<file path="src/rtl/sdrstick_pkg.sv">
// Shared definitions for the sdrstick transmit feeder: register map,
// FSM state encoding and default widths.
package sdrstick_pkg;

    localparam int SAMPLE_W_DEF = 24;
    localparam int CNT_W_DEF    = 16;

    localparam logic [2:0] ADDR_CTRL    = 3'd0;
    localparam logic [2:0] ADDR_STATUS  = 3'd1;
    localparam logic [2:0] ADDR_UFCOUNT = 3'd2;

    typedef logic [2:0] state_t;

    localparam state_t ST_IDLE  = 3'd0;
    localparam state_t ST_REQ_I = 3'd1;
    localparam state_t ST_CAP_I = 3'd2;
    localparam state_t ST_REQ_Q = 3'd3;
    localparam state_t ST_CAP_Q = 3'd4;
    localparam state_t ST_HOLD  = 3'd5;

endpackage

</file>
<file path="src/rtl/sdrstick_tx_regs.sv">
// CPU register file for the tx feeder: enable, sticky underflow flag and,
// when SDRSTICK_TX_UFCOUNT_EN is defined, a saturating underflow counter.
module sdrstick_tx_regs
    import sdrstick_pkg::*;
#(
    parameter int CNT_W = CNT_W_DEF
) (
    input  logic        clk,
    input  logic        reset,
    input  logic [2:0]  ctl_address,
    input  logic        ctl_read,
    input  logic        ctl_write,
    input  logic [31:0] ctl_writedata,
    output logic [31:0] ctl_readdata,
    input  logic        pair_valid,
    input  logic        underflow_evt,
    output logic        enable
);

    logic        underflow;
    logic        wr_ctrl;
    logic        wr_status;
    logic [31:0] rd_mux;
    logic        unused_wdata;

    assign wr_ctrl      = ctl_write && (ctl_address == ADDR_CTRL);
    assign wr_status    = ctl_write && (ctl_address == ADDR_STATUS);
    assign unused_wdata = ^ctl_writedata;

`ifdef SDRSTICK_TX_UFCOUNT_EN
    logic [CNT_W-1:0] ufcount;
    logic             wr_count;

    function automatic logic [CNT_W-1:0] sat_inc(input logic [CNT_W-1:0] v);
        return (&v) ? v : v + 1'b1;
    endfunction

    assign wr_count = ctl_write && (ctl_address == ADDR_UFCOUNT);

    // An underflow in the same cycle as a clearing write still counts once.
    always_ff @(posedge clk) begin
        if (reset)
            ufcount <= '0;
        else if (underflow_evt)
            ufcount <= wr_count ? CNT_W'(1) : sat_inc(ufcount);
        else if (wr_count)
            ufcount <= '0;
    end
`else
    localparam int unused_cnt_w = CNT_W;
`endif

    always_ff @(posedge clk) begin
        if (reset) begin
            enable    <= 1'b0;
            underflow <= 1'b0;
        end else begin
            if (wr_ctrl)
                enable <= ctl_writedata[0];
            if (underflow_evt)
                underflow <= 1'b1;
            else if (wr_status && ctl_writedata[1])
                underflow <= 1'b0;
        end
    end

    always_comb begin
        rd_mux = '0;
        case (ctl_address)
            ADDR_CTRL:    rd_mux[0]   = enable;
            ADDR_STATUS:  rd_mux[1:0] = {underflow, pair_valid};
`ifdef SDRSTICK_TX_UFCOUNT_EN
            ADDR_UFCOUNT: rd_mux[CNT_W-1:0] = ufcount;
`endif
            default:      rd_mux = '0;
        endcase
    end

    // A read colliding with a write leaves readdata untouched.
    always_ff @(posedge clk) begin
        if (reset)
            ctl_readdata <= '0;
        else if (ctl_read && !ctl_write)
            ctl_readdata <= rd_mux;
    end

endmodule

</file>
<file path="src/rtl/sdrstick_tx_feeder.sv">
// Pulls interleaved I/Q words from the CPU FIFO and presents one I/Q pair
// per interpolator strobe. Optional counter: SDRSTICK_TX_UFCOUNT_EN.
module sdrstick_tx_feeder
    import sdrstick_pkg::*;
#(
    parameter int SAMPLE_W = SAMPLE_W_DEF,
    parameter int CNT_W    = CNT_W_DEF
) (
    input  logic                clk,
    input  logic                reset,
    input  logic [31:0]         fifo_readdata,
    input  logic                fifo_empty,
    output logic                fifo_read,
    input  logic [2:0]          ctl_address,
    output logic [31:0]         ctl_readdata,
    input  logic                ctl_read,
    input  logic [31:0]         ctl_writedata,
    input  logic                ctl_write,
    input  logic                tx_strobe,
    output logic [SAMPLE_W-1:0] tx_i,
    output logic [SAMPLE_W-1:0] tx_q,
    output logic                tx_valid
);

    state_t              state;
    logic                enable;
    logic                pair_valid;
    logic                underflow_evt;
    logic [SAMPLE_W-1:0] pend_i;
    logic [SAMPLE_W-1:0] pend_q;
    logic                unused_word;

    assign unused_word   = ^fifo_readdata;
    assign fifo_read     = !reset && enable && !fifo_empty &&
                           (state == ST_REQ_I || state == ST_REQ_Q);
    assign underflow_evt = tx_strobe && enable && !pair_valid;

    sdrstick_tx_regs #(.CNT_W(CNT_W)) regs (
        .clk           (clk),
        .reset         (reset),
        .ctl_address   (ctl_address),
        .ctl_read      (ctl_read),
        .ctl_write     (ctl_write),
        .ctl_writedata (ctl_writedata),
        .ctl_readdata  (ctl_readdata),
        .pair_valid    (pair_valid),
        .underflow_evt (underflow_evt),
        .enable        (enable)
    );

    // Dropping enable returns to IDLE so a restart always begins with I.
    always_ff @(posedge clk) begin
        if (reset || !enable) begin
            state <= ST_IDLE;
        end else begin
            case (state)
                ST_IDLE:  state <= ST_REQ_I;
                ST_REQ_I: if (!fifo_empty) state <= ST_CAP_I;
                ST_CAP_I: state <= ST_REQ_Q;
                ST_REQ_Q: if (!fifo_empty) state <= ST_CAP_Q;
                ST_CAP_Q: state <= ST_HOLD;
                ST_HOLD:  if (!pair_valid) state <= ST_REQ_I;
                default:  state <= ST_IDLE;
            endcase
        end
    end

    always_ff @(posedge clk) begin
        if (state == ST_CAP_I)
            pend_i <= fifo_readdata[SAMPLE_W-1:0];
        if (state == ST_CAP_Q)
            pend_q <= fifo_readdata[SAMPLE_W-1:0];
    end

    always_ff @(posedge clk) begin
        if (reset || !enable)
            pair_valid <= 1'b0;
        else if (state == ST_CAP_Q)
            pair_valid <= 1'b1;
        else if (tx_strobe)
            pair_valid <= 1'b0;
    end

    // Output stage: every strobe yields a 1-cycle-late valid pulse.
    always_ff @(posedge clk) begin
        if (reset) begin
            tx_valid <= 1'b0;
            tx_i     <= '0;
            tx_q     <= '0;
        end else begin
            tx_valid <= tx_strobe;
            if (tx_strobe) begin
                if (enable && pair_valid) begin
                    tx_i <= pend_i;
                    tx_q <= pend_q;
                end else begin
                    tx_i <= '0;
                    tx_q <= '0;
                end
            end
        end
    end

endmodule

</file>
<file path="config.mk">
export PLATFORM = ihp-sg13g2
export DESIGN_NAME = sdrstick_tx_feeder
export DESIGN_NICKNAME = d
export VERILOG_FILES = /design/src/rtl/sdrstick_pkg.sv /design/src/rtl/sdrstick_tx_regs.sv /design/src/rtl/sdrstick_tx_feeder.sv
export SDC_FILE = /design/constraint.sdc
export NUM_CORES = 1
export LEC_CHECK = 0
export BUFFER_PORTS_ARGS = -buffer_cell sg13g2_buf_2
export CAP_MARGIN = 10
export CORE_MARGIN = 18
export CORE_UTILIZATION = 54
export DETAILED_ROUTE_END_ITERATION = 6
export GPL_ROUTABILITY_DRIVEN = 0
export MAX_ROUTING_LAYER = Metal4
export PLACE_DENSITY = 0.95
export RECOVER_POWER = 25
export SYNTH_ARGS = -nofsm -noshare
export SYNTH_HDL_FRONTEND = slang
export SYNTH_SLANG_ARGS = --single-unit
</file>
<file path="constraint.sdc">
create_clock -name clk -period 2.6 [get_ports clk]
set_input_delay 0.13 -clock clk [delete_from_list [all_inputs] [get_ports clk]]
set_output_delay 0.13 -clock clk [all_outputs]
set_load 0.01 [all_outputs]
</file>
<file path="ihp-sg13g2_excerpts/config.mk">
# Excerpt of ihp-sg13g2/config.mk
# The design's config.mk overrides what is set with ?=.
export DONT_USE_CELLS += \
sg13g2_lgcp_1 \
sg13g2_sighold \
sg13g2_slgcp_1 \
sg13g2_dfrbp_2
export IO_PLACER_V ?= Metal2
export IO_PLACER_H ?= Metal3
export MIN_ROUTING_LAYER    ?= Metal2
export MAX_ROUTING_LAYER    ?= Metal5
</file>
<file path="ihp-sg13g2_excerpts/tech.lef">
# Excerpt of ihp-sg13g2/lef/sg13g2_tech.lef
LAYER Metal1
  TYPE ROUTING ;
  DIRECTION HORIZONTAL ;
  PITCH 0.42 ;
  WIDTH 0.16 ;
END Metal1
LAYER Metal2
  TYPE ROUTING ;
  DIRECTION VERTICAL ;
  PITCH 0.48 ;
  WIDTH 0.20 ;
END Metal2
LAYER Metal3
  TYPE ROUTING ;
  DIRECTION HORIZONTAL ;
  PITCH 0.42 ;
  WIDTH 0.20 ;
END Metal3
LAYER Metal4
  TYPE ROUTING ;
  DIRECTION VERTICAL ;
  PITCH 0.48 ;
  WIDTH 0.20 ;
END Metal4
LAYER Metal5
  TYPE ROUTING ;
  DIRECTION HORIZONTAL ;
  PITCH 0.42 ;
  WIDTH 0.20 ;
END Metal5
# Excerpt of ihp-sg13g2/lef/sg13g2_stdcell.lef
SITE CoreSite
  CLASS CORE ;
  SIZE 0.48 BY 3.78 ;
END CoreSite
</file>
<file path="ihp-sg13g2_excerpts/setRC.tcl">
# Excerpt of ihp-sg13g2/setRC.tcl
# Resistance in kohm and capacitance in pF, per um of wire. Final timing uses extracted values instead.
set_layer_rc -layer Metal2 -resistance 2.53519E-03 -capacitance 1.69121E-04
set_layer_rc -layer Metal3 -resistance 1.54329E-03 -capacitance 1.82832E-04
set_layer_rc -layer Metal4 -resistance 6.31424E-04 -capacitance 1.66454E-04
set_layer_rc -layer Metal5 -resistance 6.84051E-04 -capacitance 8.57431E-05
set_wire_rc -signal -resistance 2.07259E-03 -capacitance 1.73072E-04
set_wire_rc -clock -resistance 2.48603E-03 -capacitance 1.44812E-04
</file>
<file path="ihp-sg13g2_excerpts/cells.lib">
/* An excerpt, not the whole library; the values are those that the flow read. Cells: for some kinds
   of gate, the type with the most total area after synthesis of run 1. It also covers part of the
   worst setup path after synthesis of run 1. Some of that path's arcs have their delay table, with
   only the index points near the path's slews and loads. Where several tables fit an arc's edges,
   the slowest sets its delay; tables that set no delay on this path are left out. Everything else
   is left out. */
/* ihp-sg13g2/lib/sg13g2_stdcell_typ_1p20V_25C.lib */
library (sg13g2_stdcell_typ_1p20V_25C) {
  delay_model : table_lookup;
  capacitive_load_unit (1,pf);
  leakage_power_unit : "1pW";
  time_unit : "1ns";
  voltage_unit : "1V";
  nom_temperature : 25;
  nom_voltage : 1.2;
  operating_conditions (sg13g2_stdcell_typ_1p20V_25C) {
    process : 1;
    temperature : 25;
    voltage : 1.2;
  }
  lu_table_template (TIMING_DELAY_7x7ds1) {
    variable_1 : input_net_transition;
    variable_2 : total_output_net_capacitance;
  }
  cell (sg13g2_a22oi_1) {
    area : 10.8486;
    cell_leakage_power : 138.865;
    pin (Y) {
      direction : "output";
      function : "!((A1*A2)+(B1*B2))";
      max_capacitance : 0.3;
    }
    pin (A1) {
      direction : "input";
      capacitance : 0.00310361;
      rise_capacitance : 0.00308057;
      fall_capacitance : 0.00312665;
    }
    pin (A2) {
      direction : "input";
      capacitance : 0.00309569;
      rise_capacitance : 0.00314706;
      fall_capacitance : 0.00304433;
    }
    pin (B1) {
      direction : "input";
      capacitance : 0.00303787;
      rise_capacitance : 0.00317505;
      fall_capacitance : 0.0029007;
    }
    pin (B2) {
      direction : "input";
      capacitance : 0.00301539;
      rise_capacitance : 0.00307879;
      fall_capacitance : 0.002952;
    }
  }
  cell (sg13g2_buf_16) {
    area : 45.36;
    pin (X) {
      direction : "output";
      function : "A";
      max_capacitance : 4.8;
      timing () {
        related_pin : "A";
        timing_sense : positive_unate;
        timing_type : combinational;
        cell_rise (TIMING_DELAY_7x7ds1) {
          index_1 ("0.0186, 0.0966, 0.174");
          index_2 ("0.001, 0.3744");
          values ( \
            "0.0559696, 0.129942", \
            "0.09361, 0.168776", \
            "0.118026, 0.195208" \
          );
        }
      }
    }
    pin (A) {
      direction : "input";
      capacitance : 0.0170499;
      rise_capacitance : 0.0173358;
      fall_capacitance : 0.016764;
    }
  }
  cell (sg13g2_buf_8) {
    area : 23.5872;
    pin (X) {
      direction : "output";
      function : "A";
      max_capacitance : 2.4;
      timing () {
        related_pin : "A";
        timing_sense : positive_unate;
        timing_type : combinational;
        cell_rise (TIMING_DELAY_7x7ds1) {
          index_1 ("0.0186, 0.0966, 0.174");
          index_2 ("0.001, 0.1872, 0.312");
          values ( \
            "0.0558704, 0.128711, 0.172578", \
            "0.0936785, 0.167695, 0.211413", \
            "0.118276, 0.194256, 0.23788" \
          );
        }
      }
    }
    pin (A) {
      direction : "input";
      capacitance : 0.00856578;
      rise_capacitance : 0.00870885;
      fall_capacitance : 0.00842272;
    }
  }
  cell (sg13g2_dfrbpq_1) {
    area : 48.9888;
    cell_leakage_power : 510.516;
    pin (Q) {
      direction : "output";
      function : "IQ";
      max_capacitance : 0.3;
      timing () {
        related_pin : "CLK";
        timing_sense : non_unate;
        timing_type : rising_edge;
        cell_rise (TIMING_DELAY_7x7ds1) {
          index_1 ("0.0186, 0.0966, 0.174");
          index_2 ("0.001, 0.0234, 0.039");
          values ( \
            "0.156312, 0.221556, 0.264872", \
            "0.193883, 0.259702, 0.303134", \
            "0.219552, 0.28525, 0.328671" \
          );
        }
      }
    }
    pin (CLK) {
      direction : "input";
      capacitance : 0.00276968;
      rise_capacitance : 0.00296935;
      fall_capacitance : 0.00253673;
    }
    pin (D) {
      direction : "input";
      capacitance : 0.00141962;
      rise_capacitance : 0.00140953;
      fall_capacitance : 0.00142972;
    }
    pin (RESET_B) {
      direction : "input";
      capacitance : 0.00508666;
      rise_capacitance : 0.00509659;
      fall_capacitance : 0.00507838;
    }
    ff (IQ,IQN) {
      clear : "RESET_B'";
      clocked_on : "CLK";
      next_state : "D";
    }
  }
  cell (sg13g2_mux2_1) {
    area : 18.144;
    cell_leakage_power : 246.339;
    pin (X) {
      direction : "output";
      function : "(!S*A0)+(S*A1)";
      max_capacitance : 0.3;
      timing () {
        related_pin : "S";
        timing_sense : negative_unate;
        timing_type : combinational;
        when : "(A0 * !A1)";
        cell_fall (TIMING_DELAY_7x7ds1) {
          index_1 ("0.0186, 0.0966, 0.174");
          index_2 ("0.001, 0.0234, 0.039");
          values ( \
            "0.138607, 0.204684, 0.240811", \
            "0.171992, 0.237997, 0.274246", \
            "0.193266, 0.259153, 0.295551" \
          );
        }
      }
    }
    pin (A0) {
      direction : "input";
      capacitance : 0.00278055;
      rise_capacitance : 0.00282301;
      fall_capacitance : 0.00273808;
    }
    pin (A1) {
      direction : "input";
      capacitance : 0.00288461;
      rise_capacitance : 0.0029269;
      fall_capacitance : 0.00284232;
    }
    pin (S) {
      direction : "input";
      capacitance : 0.00505031;
      rise_capacitance : 0.00509659;
      fall_capacitance : 0.00500403;
    }
  }
  cell (sg13g2_nor2b_2) {
    area : 12.7008;
    pin (Y) {
      direction : "output";
      function : "!(A+!B_N)";
      max_capacitance : 0.6;
      timing () {
        related_pin : "B_N";
        timing_sense : positive_unate;
        timing_type : combinational;
        cell_rise (TIMING_DELAY_7x7ds1) {
          index_1 ("0.0186, 0.0966");
          index_2 ("0.001, 0.0468");
          values ( \
            "0.0785573, 0.213982", \
            "0.116584, 0.252127" \
          );
        }
      }
    }
    pin (A) {
      direction : "input";
      capacitance : 0.00567165;
      rise_capacitance : 0.00582798;
      fall_capacitance : 0.00551533;
    }
    pin (B_N) {
      direction : "input";
      capacitance : 0.00268047;
      rise_capacitance : 0.00272502;
      fall_capacitance : 0.00263592;
    }
  }
}
</file>
Yosys cells after proc, flatten, opt, wreduce, memory -nomap -nowiden
Index checks and enable logic that the tools add are counted.

Eq/ne operators: 9. Mux-type cells: 12. Reduce and logical (&&, ||, !) cells: 22.

Operators by type and width (number): two-way mux 24 bit (2); case mux 3 bit (6 select lines) (1); logical AND 1 bit (10); two-way mux 3 bit (3); == test 3 x 1 -> 1 bit (second input constant) (2); == test 3 x 2 -> 1 bit (second input constant) (2); == test 3 bit (second input constant) (2); zero test 3 bit (2); != test 2 bit (second input constant) (3); zero test 1 bit (5); two-way mux 1 bit (5); nonzero test 2 bit (2); AND reduction 3 bit (1); logical OR 1 bit (2); case mux 1 bit (2 select lines) (1).

Register bits: 105. Input bits: 73.

Logic depth before layout (Yosys ltp)
Gate-level depths: netlist of run 1.

Depth after elaboration: 5. Mapped depth: 6.

Cells and area by module
A second synthesis of run 1 with hierarchy kept.

Cells, all modules: 391. Area, all modules: 8001.5 µm².

By module, submodules not included: sdrstick_tx_feeder (instances 1, cells an instance 336, area an instance 7380.9 µm², seq. area each 4947.9 µm²); sdrstick_tx_regs (instances 1, cells an instance 55, area an instance 620.5 µm², seq. area each 196.0 µm²).

Worst setup path before layout of run 1
Ideal clock, no wire load.

Path kind: register to register. Start: register state[2]. End: register pend_q[0]. Setup time: 122 ps. Data arrival time: 769 ps. Setup slack: 1709 ps. Cell stages (with the launch flop): 6. Period minus slack after synthesis: 891 ps. Cell sequence: dfrbpq_1 -> nor2b_2 -> nor2b_2 -> buf_8 -> buf_16 -> mux2_1.

Word-level cells in the longest chain between the ends: 1.

RTL lines: start, declared (line sdrstick_tx_feeder.sv:25) `state_t state;`; start signal, assigned (line sdrstick_tx_feeder.sv:54) `state <= ST_IDLE;`; start signal, assigned (line sdrstick_tx_feeder.sv:57) `ST_IDLE: state <= ST_REQ_I;`; start signal, assigned (line sdrstick_tx_feeder.sv:58) `ST_REQ_I: if (!fifo_empty) state <= ST_CAP_I;`; == test 3 bit (line sdrstick_tx_feeder.sv:71) `if (state == ST_CAP_Q)`; end signal, assigned (line sdrstick_tx_feeder.sv:72) `pend_q <= fifo_readdata[SAMPLE_W-1:0];`; end, declared (line sdrstick_tx_feeder.sv:30) `logic [SAMPLE_W-1:0] pend_q;`.

No other way between the ends. A chain may end at the register's enable or synchronous reset.

Worst setup path after layout of run 1
Start: register state[1]. End: register pend_i[7].

Word-level cells in the longest chain between the ends: 1.

RTL lines: == test 3 x 2 -> 1 bit (line sdrstick_tx_feeder.sv:69) `if (state == ST_CAP_I)`; end signal, assigned (line sdrstick_tx_feeder.sv:70) `pend_i <= fifo_readdata[SAMPLE_W-1:0];`; end, declared (line sdrstick_tx_feeder.sv:29) `logic [SAMPLE_W-1:0] pend_i;`.

No other way between the ends.

Cells and area after synthesis of run 1, for the excerpt's cell types
Instances and area: dfrbpq_1 (number 105, total area 5143.8 µm²); mux2_1 (number 45, total area 816.5 µm²); a22oi_1 (number 49, total area 531.6 µm²); buf_16 (number 4, total area 181.4 µm²); buf_8 (number 5, total area 117.9 µm²); nor2b_2 (number 3, total area 38.1 µm²); other types (19) (number 135, total area 1095.9 µm²); all cells (number 346, total area 7925.3 µm²).

Worst setup path after synthesis of run 1, arc by arc
Ideal clock, no wire load.

Path kind: register to register. Clock arrival at the launching flip-flop: 0.0000 ns.

Arcs: dfrbpq_1 (arc CLK -> Q, transitions rise -> rise, slew at the input 0.0000 ns, load 0.0146 pF, cell delay 0.1868 ns); nor2b_2 (arc B_N -> Y, transitions rise -> rise, slew at the input 0.0693 ns, load 0.0119 pF, cell delay 0.1355 ns); nor2b_2 (arc B_N -> Y, transitions rise -> rise, slew at the input 0.0714 ns, load 0.0087 pF, cell delay 0.1271 ns); buf_8 (arc A -> X, transitions rise -> rise, slew at the input 0.0630 ns, load 0.0550 pF, cell delay 0.0987 ns); buf_16 (arc A -> X, transitions rise -> rise, slew at the input 0.0422 ns, load 0.0510 pF, cell delay 0.0773 ns); mux2_1 (arc S -> X, transitions rise -> fall, slew at the input 0.0276 ns, load 0.0014 pF, cell delay 0.1437 ns).

Data arrival time: 0.7692 ns. Required time: 2.4784 ns. Setup slack: 1.7092 ns.

==> results.ini, run 1 <==
[run_status]
status=finished, violations left
violations=fanout limit

[flow_run]
max_cap_violations=0

[clock_tree]
cts_max_level=4
clk_pin_slew_ps=40
clkLatencyLatePin_ps=330
cts_buffer_depth=2
cts_buffers=17
cts_tree=done
cts_root_buf=buf_4
clock_sinks=105
post_cts_resized=0

[final_layout]
n_fill_cell=602
diodes=0
fin_nets=658
drive_above_1_share_pct=12.0
final_cell_area_um2=10000
area_growth_pct=26.6
instances_no_fill=590

[die]
pin_count=155
placementRows=31
initial_core_util_pct=56.1
n_tap_cell=0
core_um2=14100
die_w_um=157
die_height_um=157
dieArea_um2=24700

[power_and_ir_drop]
cellLeakagePower_nw=318
p_per_area_nw_per_um2=313
vdd_ir_drop_max_uv=3570

[grt]
grt_pass1_wl_um=23000
grt_max_degree=17
antenna_found_initial=0
grt-ovfl-total=0
grt_usage_pct=11.6
grt_pass1_vias=3264

[routing]
final_antenna_net_count=0
num_vias=3000
wl_metal2_um=8470
wire_per_inst_um=25.3
detail_route.iter0.violations=149
viasPerCell=5.08
wl_metal4_um=255
dr.pass1.iters=4
drc_errors=0
wl_um=14900
dr_wl_metal3_um=6220

[synth]
yosys_most_used_dff=dfrbpq_1
yosys_register_bits=105
yosys_warnings=1
avgSynthCellArea_um2=22.9
yosysMostFrequentCell=dfrbpq_1
synthTopCellsByArea=dfrbpq_1 (65%), mux2_1 (10%), a22oi_1 (6.7%)
netlist_area_um2=7930
synth_top_area_share_pct=64.9
yosysTopAreaCell=dfrbpq_1
postSynthCellCount=346
synth_cell_type_count=25
yosys-top-cells-count=dfrbpq_1 (105), nor2_1 (52), a22oi_1 (49)
ys_seq_area_share_pct=64.9

[worst_setup_path]
cp-start-kind=flop
required_ps=2810
cp-endpoint=pend_i[7]
reg2reg_to=pend_i[7]
reg2reg_from=state[1]
cp-end-kind=flop
r2r_slack_ps=1220
ff2ff_path_depth=5
critPathArrivalTime_ps=1590
crit_chain=nor2b_1 > nor2b_2 > buf_1 > buf_1 > mux2_1
cp_slowest_cell=buf_1
cp_common_cell=buf_1
cp_max_fo=8
crit_path_max_incr_delay_ps=300
worst-setup-path-type=flop to flop
crit_path_start=state[1]

[timing]
period_needed_ps=1380
relSlewSlack_pct=88.8
slew_violations=0
setup_viol=0
max_freq_mhz=725
fanout_violations=1
tns_ps=0
rsz0062_at_grt=no
whs_ps=25.8
min_period_over_period_pct=53.0
finalClockSkew_ps=3.65
finalHoldViolations=0
worst_pin_slew_ps=282

[placed_design]
portBuffers=86
post-dp-hpwl_um=11300
dpl.cell_count=540
place_area_um2=9250

[min_path]
hold_class=primary input to flop

## cells in the final DEF, fill, tap and decap left out
cell type / count
nor2_1: 52
and3_1: 1
or2_1: 1
dlygate4sd3_1: 26
mux2_2: 4
a21oi_1: 5
buf_2: 47
xnor2_1: 1
nand2b_1: 6
nand2_1: 3
mux2_1: 45
o21ai_1: 1
nand3_1: 1
buf_8: 16
nor2b_2: 3
a21o_1: 1
buf_4: 1
nand4_1: 3
nor2b_1: 4
buf_1: 67
tiehi: 105
inv_1: 10
a22oi_1: 49
nor3_1: 3
tielo: 30
dfrbpq_1: 105
## routing by layer
layer | vias to the layer above | part of all wire, % | GRT usage (%)
Metal2 | 1333 | 57 | 22.0
Metal3 | 54 | 42 | 12.3
Metal5 | - | 0 | -
Metal1 | 1613 | - | -
Metal4 | 0 | 1.7 | 0.130
## worst max-delay path, delay by kind of cell, from the launching register on
family        cells  cell delay, ps
simple gates      2             300
flops             1             210
mux               1             230
buf+inv           2             510
## report_power, final
group	switching, mW	internal [mW]
registers	0.00109	2.19
logic	0.0623	0.0408
clock network	0.378	0.472
## stage by stage
stage	utilization (%)	total power, mW	setup WS (ps)
6_report	71.1	3.14	1220
3_5_place_dp	65.5	2.28	1200
5_1_grt	71.1	3.23	1100
2_1_floorplan	-	2.26	1710
3_3_place_gp	65.5	2.28	1250
4_1_cts	71.3	3.14	1190
## flip-flops by register name, summed over array words and instances (netlist names)
signal and flops:
regs.ctl_readdata 2, pend_q 24, regs.enable 1, pair_valid 1, tx_valid 1, regs.underflow 1, state 3, tx_i 24
pend_i 24, tx_q 24
## cell families (layout without fill, tap and decap cells)
logic type | Yosys count | in the layout | share of synthesized area, %
flip-flops | 105 | 105 | 64.9
AND/OR/NAND/NOR | 77 | 77 | 7.81
AO/OA/AOI/OAI | 56 | 56 | 7.55
buffers and inverters | 56 | 167 | 8.06
multiplexers | 49 | 49 | 11.3
other | 2 | 135 | 0.183
XOR/XNOR | 1 | 1 | 0.183
## worst min path at each step
stage,from,to,slack [ps],cells after the start
4_1_cts,fifo_readdata[17],pend_q[17],3,2
2_1_floorplan,ctl_writedata[0],regs.enable,240,2
6_report,ctl_address[0],regs.ctl_readdata[1],30,3
3_5_place_dp,regs.ctl_readdata[1],regs.ctl_readdata[1],290,2
5_1_grt,ctl_address[0],regs.ctl_readdata[1],20,3
3_3_place_gp,state[2],state[1],290,1
## final cells by class
cell class / instances / area, um2 / area share, %
Multi-Input combinational cell: 183 / 2130 / 21.2
Inverter: 3 / 16.3 / 0.163
Timing Repair Buffer: 140 / 1340 / 13.3
Tie cell: 135 / 980 / 9.76
Clock inverter: 7 / 38.1 / 0.380
Clock buffer: 17 / 392 / 3.90
Sequential cell: 105 / 5140 / 51.2
## timing repair
item | CTS | global route
setup buffers | 0 | 0
hold endpoints to repair | 42 | 3
hold buffers | 23 | 3
Power figures use the tool's default switching activity.
==> inputs of run 2 (changes only) <==
--- a/config.mk
+++ b/config.mk
@@ -5,14 +5,15 @@
 export SDC_FILE = /design/constraint.sdc
 export NUM_CORES = 1
 export LEC_CHECK = 0
+export ABC_AREA = 1
 export BUFFER_PORTS_ARGS = -buffer_cell sg13g2_buf_2
 export CAP_MARGIN = 10
 export CORE_MARGIN = 18
-export CORE_UTILIZATION = 54
+export CORE_UTILIZATION = 52
 export DETAILED_ROUTE_END_ITERATION = 6
 export GPL_ROUTABILITY_DRIVEN = 0
 export MAX_ROUTING_LAYER = Metal4
-export PLACE_DENSITY = 0.95
+export PLACE_DENSITY = 0.91
 export RECOVER_POWER = 25
 export SYNTH_ARGS = -nofsm -noshare
 export SYNTH_HDL_FRONTEND = slang
==> constraint.sdc (replaced) <==
create_clock -name clk -period 1.3 [get_ports clk]
set_input_delay 0.065 -clock clk [delete_from_list [all_inputs] [get_ports clk]]
set_output_delay 0.065 -clock clk [all_outputs]
set_load 0.01 [all_outputs]
==> run 2 against run 1 <==
The flow still finishes with violations (fanout limit). Total power is 100% higher. Synthesized cell count is 42% higher. Final cell count is 28% higher. Clock skew is 0.50 ps lower. Global-route usage is 0.55 points higher. Core utilization is 2.3 points lower. Die area is 6.6% higher.
==> results.ini, run 2 <==
[worst_setup_path]
ff2ff_path_depth=5
worst-setup-path-type=primary input to output port
crit_path_start=reset
required_ps=1240
cp-end-kind=output port
critPathArrivalTime_ps=1100
cp-start-kind=primary input
cp_max_fo=8
reg2reg_from=state[1]

[run_status]
status=finished, violations left
violations=fanout limit

[power_and_ir_drop]
pwr-share-clk_pct=26.7
finalPower_mw=6.34
p_comb_share_pct=5.7
intPower_mw=5.35
switching_share_pct=15.7
cellLeakagePower_nw=373
vdd_ir_drop_max_uv=22700
p_sw_mw=0.994
p_per_area_nw_per_um2=588
seqPwrFrac_pct=67.6

[placed_design]
portBuffers=86
post-dp-hpwl_um=12700

[routing]
wl_um=16500
viasPerCell=5.13
drc_errors=0
detail_route.iter0.violations=199
num_vias=3877
final_antenna_net_count=0
wire_per_inst_um=21.9
dr.pass1.iters=4

[timing]
fanout_violations=1
tns_ps=0
finalHoldViolations=0
period_needed_ps=1170
slew_violations=0
relSlewSlack_pct=87.0
finalClockSkew_ps=3.15
setup_viol=0
worst_pin_slew_ps=325
min_period_over_period_pct=89.9
max_freq_mhz=856
rsz0062_at_grt=no

[grt]
grt_pass1_vias=3961
grt-ovfl-total=0
grt_pass1_wl_um=26200
antenna_found_initial=0
grt_max_degree=17
grt_usage_pct=12.1

[clock_tree]
cts_setup_buffers=0
cts_max_level=4
cts_root_buf=buf_4
clk_pin_slew_ps=40
cts_buffers=17
clock_sinks=105
cts_buffer_depth=2
cts_tree=done
cts.hold.buffers_added=32
post_cts_resized=0
clkLatencyLatePin_ps=340

[min_path]
hold_depth=4
min_from=ctl_address[1]
hold_class=primary input to flop

[synth]
synthTopCellsByArea=dfrbpq_1 (62%), a21oi_1 (8.6%), o21ai_1 (8.2%)
postSynthCellCount=491
yosys_most_used_dff=dfrbpq_1
yosys-top-cells-count=dfrbpq_1 (105), nand2_1 (90), a21oi_1 (79)
yosysTopAreaCell=dfrbpq_1
yosys_register_bits=105
ys_seq_area_share_pct=62.1
synth_top_area_share_pct=62.1
yosys_warnings=1
netlist_area_um2=8290
yosysMostFrequentCell=dfrbpq_1
synth_cell_type_count=21
avgSynthCellArea_um2=16.9

[flow_run]
max_cap_violations=0

[die]
die_w_um=162
placementRows=33
n_tap_cell=0
core_um2=15700
initial_core_util_pct=52.8
pin_count=155
die_height_um=162
dieArea_um2=26300

[final_layout]
fin_nets=824
n_fill_cell=737
ff_latch_area_um2=5140
final_cell_mix=dfrbpq_1 (105), tiehi (105), nand2_1 (90)
area_growth_pct=30.2
multi_input_area_um2=2420
drive_above_1_share_pct=10.6
diodes=0

[run 2: cell families (layout without fill, tap and decap cells)]
group | Yosys count | in the layout | synth area share, %
DFF | 105 | 105 | 62.1
buffers and inverters | 95 | 227 | 8.58
other | 2 | 135 | 0.175
and+or+nand+nor | 134 | 134 | 12.2
AOI/OAI and AO/OA | 155 | 155 | 17.0
[run 2: routing by layer]
| layer | routed length [um] | global-route usage [%] |
|---|---|---|
| Metal5 | 0 | - |
| Metal4 | 827 | 0.434 |
| Metal3 | 6870 | 12.5 |
| Metal2 | 8850 | 23.3 |
[run 2: metrics by stage]
step           instance area (um2)  utilization [%]  hold WS [ps]  instances  worst slack, ps
6_report                     10800             68.8          38.4        756              132
5_1_grt                      10800             68.8          24.4        756             29.3
4_1_cts                      10900             69.2          10.2        756              103
3_5_place_dp                  9910             63.2           209        700              212
3_3_place_gp                  9910             63.2           204        700              268
2_1_floorplan                 9250                -           118        624              535
[run 2: area by class of cell]
class                           count  area share [%]
Sequential cell                   105            47.7
Multi-Input combinational cell    289            22.4
Timing Repair Buffer              169            15.1
Tie cell                          135            9.08
Clock buffer                       17            3.63
Inverter                           34            1.75
Clock inverter                      7           0.353
[run 2: critical path, stage by stage]
cell and delay (ps):
dlygate4sd3_1 360, buf_2 90, inv_1 140, nand2_1 180, nor3_1 150, buf_2 120
[run 2: final timing paths]
check,endpoint,slack [ps]
min,regs.ctl_readdata[0],40
max,fifo_read,130
max reg2reg,pend_i[4],200
min reg2reg,pend_q[17],290
[run 2: power groups by stage]
| stage | Sequential [mW] | Clock, mW | Combinational (mW) |
|---|---|---|---|
| after floorplan | 4.34 | 0 | 0.164 |
| after global placement | 4.33 | 0 | 0.289 |
| after detailed placement | 4.33 | 0 | 0.299 |
| after CTS | 4.29 | 1.74 | 0.358 |
| after global routing | 4.29 | 1.86 | 0.402 |
| final | 4.29 | 1.70 | 0.359 |
==> inputs of run 3 (changes only) <==
--- a/config.mk
+++ b/config.mk
@@ -8,7 +8,6 @@
 export ABC_AREA = 1
 export BUFFER_PORTS_ARGS = -buffer_cell sg13g2_buf_2
 export CAP_MARGIN = 10
-export CORE_MARGIN = 18
 export CORE_UTILIZATION = 52
 export DETAILED_ROUTE_END_ITERATION = 6
 export GPL_ROUTABILITY_DRIVEN = 0
==> run 3 against run 2 <==
Critical path depth stayed put. Die area is 1.2% lower. The flow still finishes with violations (fanout limit). Highest routed layer unchanged. Clock skew up 1.5 ps. Final cell count rose by 1.1%. Via count up 9.0%. Clock-buffer cell count unchanged. Fmax down 1.1%. Non-clock buffer count increased by 8. Critical path type unchanged. Global-route usage increased by 1.9 points. Flip-flop and latch count stayed put. Register-to-register slack worse by 20 ps.
==> results.ini, run 3 (synthesis results as in run 2) <==
[routing]
drc_errors=0
wl_um=19100
dr.pass1.iters=5
detail_route.iter0.violations=258
viasPerCell=5.53
wire_per_inst_um=25.0
num_vias=4225
final_antenna_net_count=0

[timing]
finalHoldViolations=0
finalClockSkew_ps=4.65
fanout_violations=1
max_freq_mhz=846
slew_violations=0
min_period_over_period_pct=90.9
setup_viol=0
period_needed_ps=1180
relSlewSlack_pct=91.6
worst_pin_slew_ps=211
whs_ps=18.7
tns_ps=0
rsz0062_at_grt=no

[die]
placementRows=33
core_um2=15700
initial_core_util_pct=52.8
die_height_um=161
dieArea_um2=26000
n_tap_cell=0
pin_count=155
die_w_um=161

[worst_setup_path]
worst_path_dominant_cell_family=buffers and inverters
worst-setup-path-type=primary input to output port
cp_slowest_cell=dlygate4sd3_1
required_ps=1240
cp-start-kind=primary input
critPathArrivalTime_ps=1120
cp_max_fo=8
crit_chain=dlygate4sd3_1 > buf_2 > inv_1 > nand2_1 > nor3_1 > buf_2
cp_common_cell=buf_2
crit_path_max_incr_delay_ps=360
cp-end-kind=output port
worst-path-buf-inv=4

[placed_design]
portBuffers=86
post-dp-hpwl_um=13100
place_area_um2=9970
dpl.cell_count=707

[flow_run]
max_cap_violations=0

[power_and_ir_drop]
cellLeakagePower_nw=374
seqPwrFrac_pct=66.9
vdd_ir_drop_max_uv=6720
pwr-share-clk_pct=27.2
intPower_mw=5.35
p_sw_mw=1.05
p_comb_share_pct=5.8
p_per_area_nw_per_um2=589
switching_share_pct=16.4

[grt]
grt_max_degree=17
grt_pass1_vias=4148
grt-ovfl-total=0
grt_usage_pct=14.0
antenna_found_initial=0
grt_pass1_wl_um=29600

[final_layout]
instances_no_fill=764
area_growth_pct=31.2
fin_nets=832
final_cell_mix=dfrbpq_1 (105), tiehi (105), nand2_1 (90)
drive_above_1_share_pct=10.1
diodes=0
final_cell_area_um2=10900

[clock_tree]
clkLatencyLatePin_ps=340
clk_pin_slew_ps=40
clock_sinks=105
cts_buffer_depth=2
cts_tree=done
cts_buffers=17
cts_setup_buffers=0
cts_root_buf=buf_4
cts_max_level=4

[run_status]
status=finished, violations left
violations=fanout limit

[min_path]
hold_class=primary input to flop

## run 3: power by group through the flow
stage          Combinational [mW]  Clock [mW]  Sequential, mW
2_1_floorplan               0.164           0            4.34
3_3_place_gp                0.289           0            4.33
3_5_place_dp                0.301           0            4.33
4_1_cts                     0.364        1.74            4.29
5_1_grt                     0.416        1.87            4.29
6_report                    0.374        1.74            4.29
## run 3: area by class of cell
| cell class | instances | area, um2 |
|---|---|---|
| Multi-Input combinational cell | 289 | 2420 |
| Tie cell | 135 | 980 |
| Fill cell | 699 | 4810 |
| Clock buffer | 17 | 392 |
| Clock inverter | 7 | 38.1 |
| Timing Repair Buffer | 177 | 1710 |
| Inverter | 34 | 189 |
| Sequential cell | 105 | 5140 |
## run 3: worst paths after layout
check / from / to / slack [ps] / cells after the start
setup / recovery: reset / fifo_read / 120 / 6
hold reg to reg: pend_q[16] / pend_q[16] / 300 / 2
hold / removal: ctl_write / regs.ctl_readdata[0] / 20 / 4
setup reg to reg: state[2] / pend_q[21] / 180 / 6
## run 3: what timing repair did
item                                    4_1_cts  5_1_grt
endpoints found under the setup margin        0        0
gates resized for setup                       0        0
hold endpoints to repair                     54        0
hold buffers                                 33        0
## run 3: through the flow
| stage | power, mW | util (%) | setup slack (ps) |
|---|---|---|---|
| 2_1_floorplan | 4.50 | - | 535 |
| 3_3_place_gp | 4.62 | 63.6 | 315 |
| 3_5_place_dp | 4.63 | 63.6 | 251 |
| 4_1_cts | 6.39 | 69.8 | 96.3 |
| 5_1_grt | 6.57 | 69.3 | 23.4 |
| 6_report | 6.40 | 69.3 | 119 |
## run 3: layer usage
metal / wire length [um] / up-vias / GRT usage (%)
Metal1: - / 2068 / -
Metal2: 10300 / 1956 / 27.8
Metal3: 7520 / 201 / 13.7
Metal4: 1250 / 0 / 0.490
Metal5: 0 / - / -
## run 3: tightest hold or removal path, stage by stage
cell and delay [ps]:
buf_2 70, nor2b_1 60, o21ai_1 90, a21oi_1 40
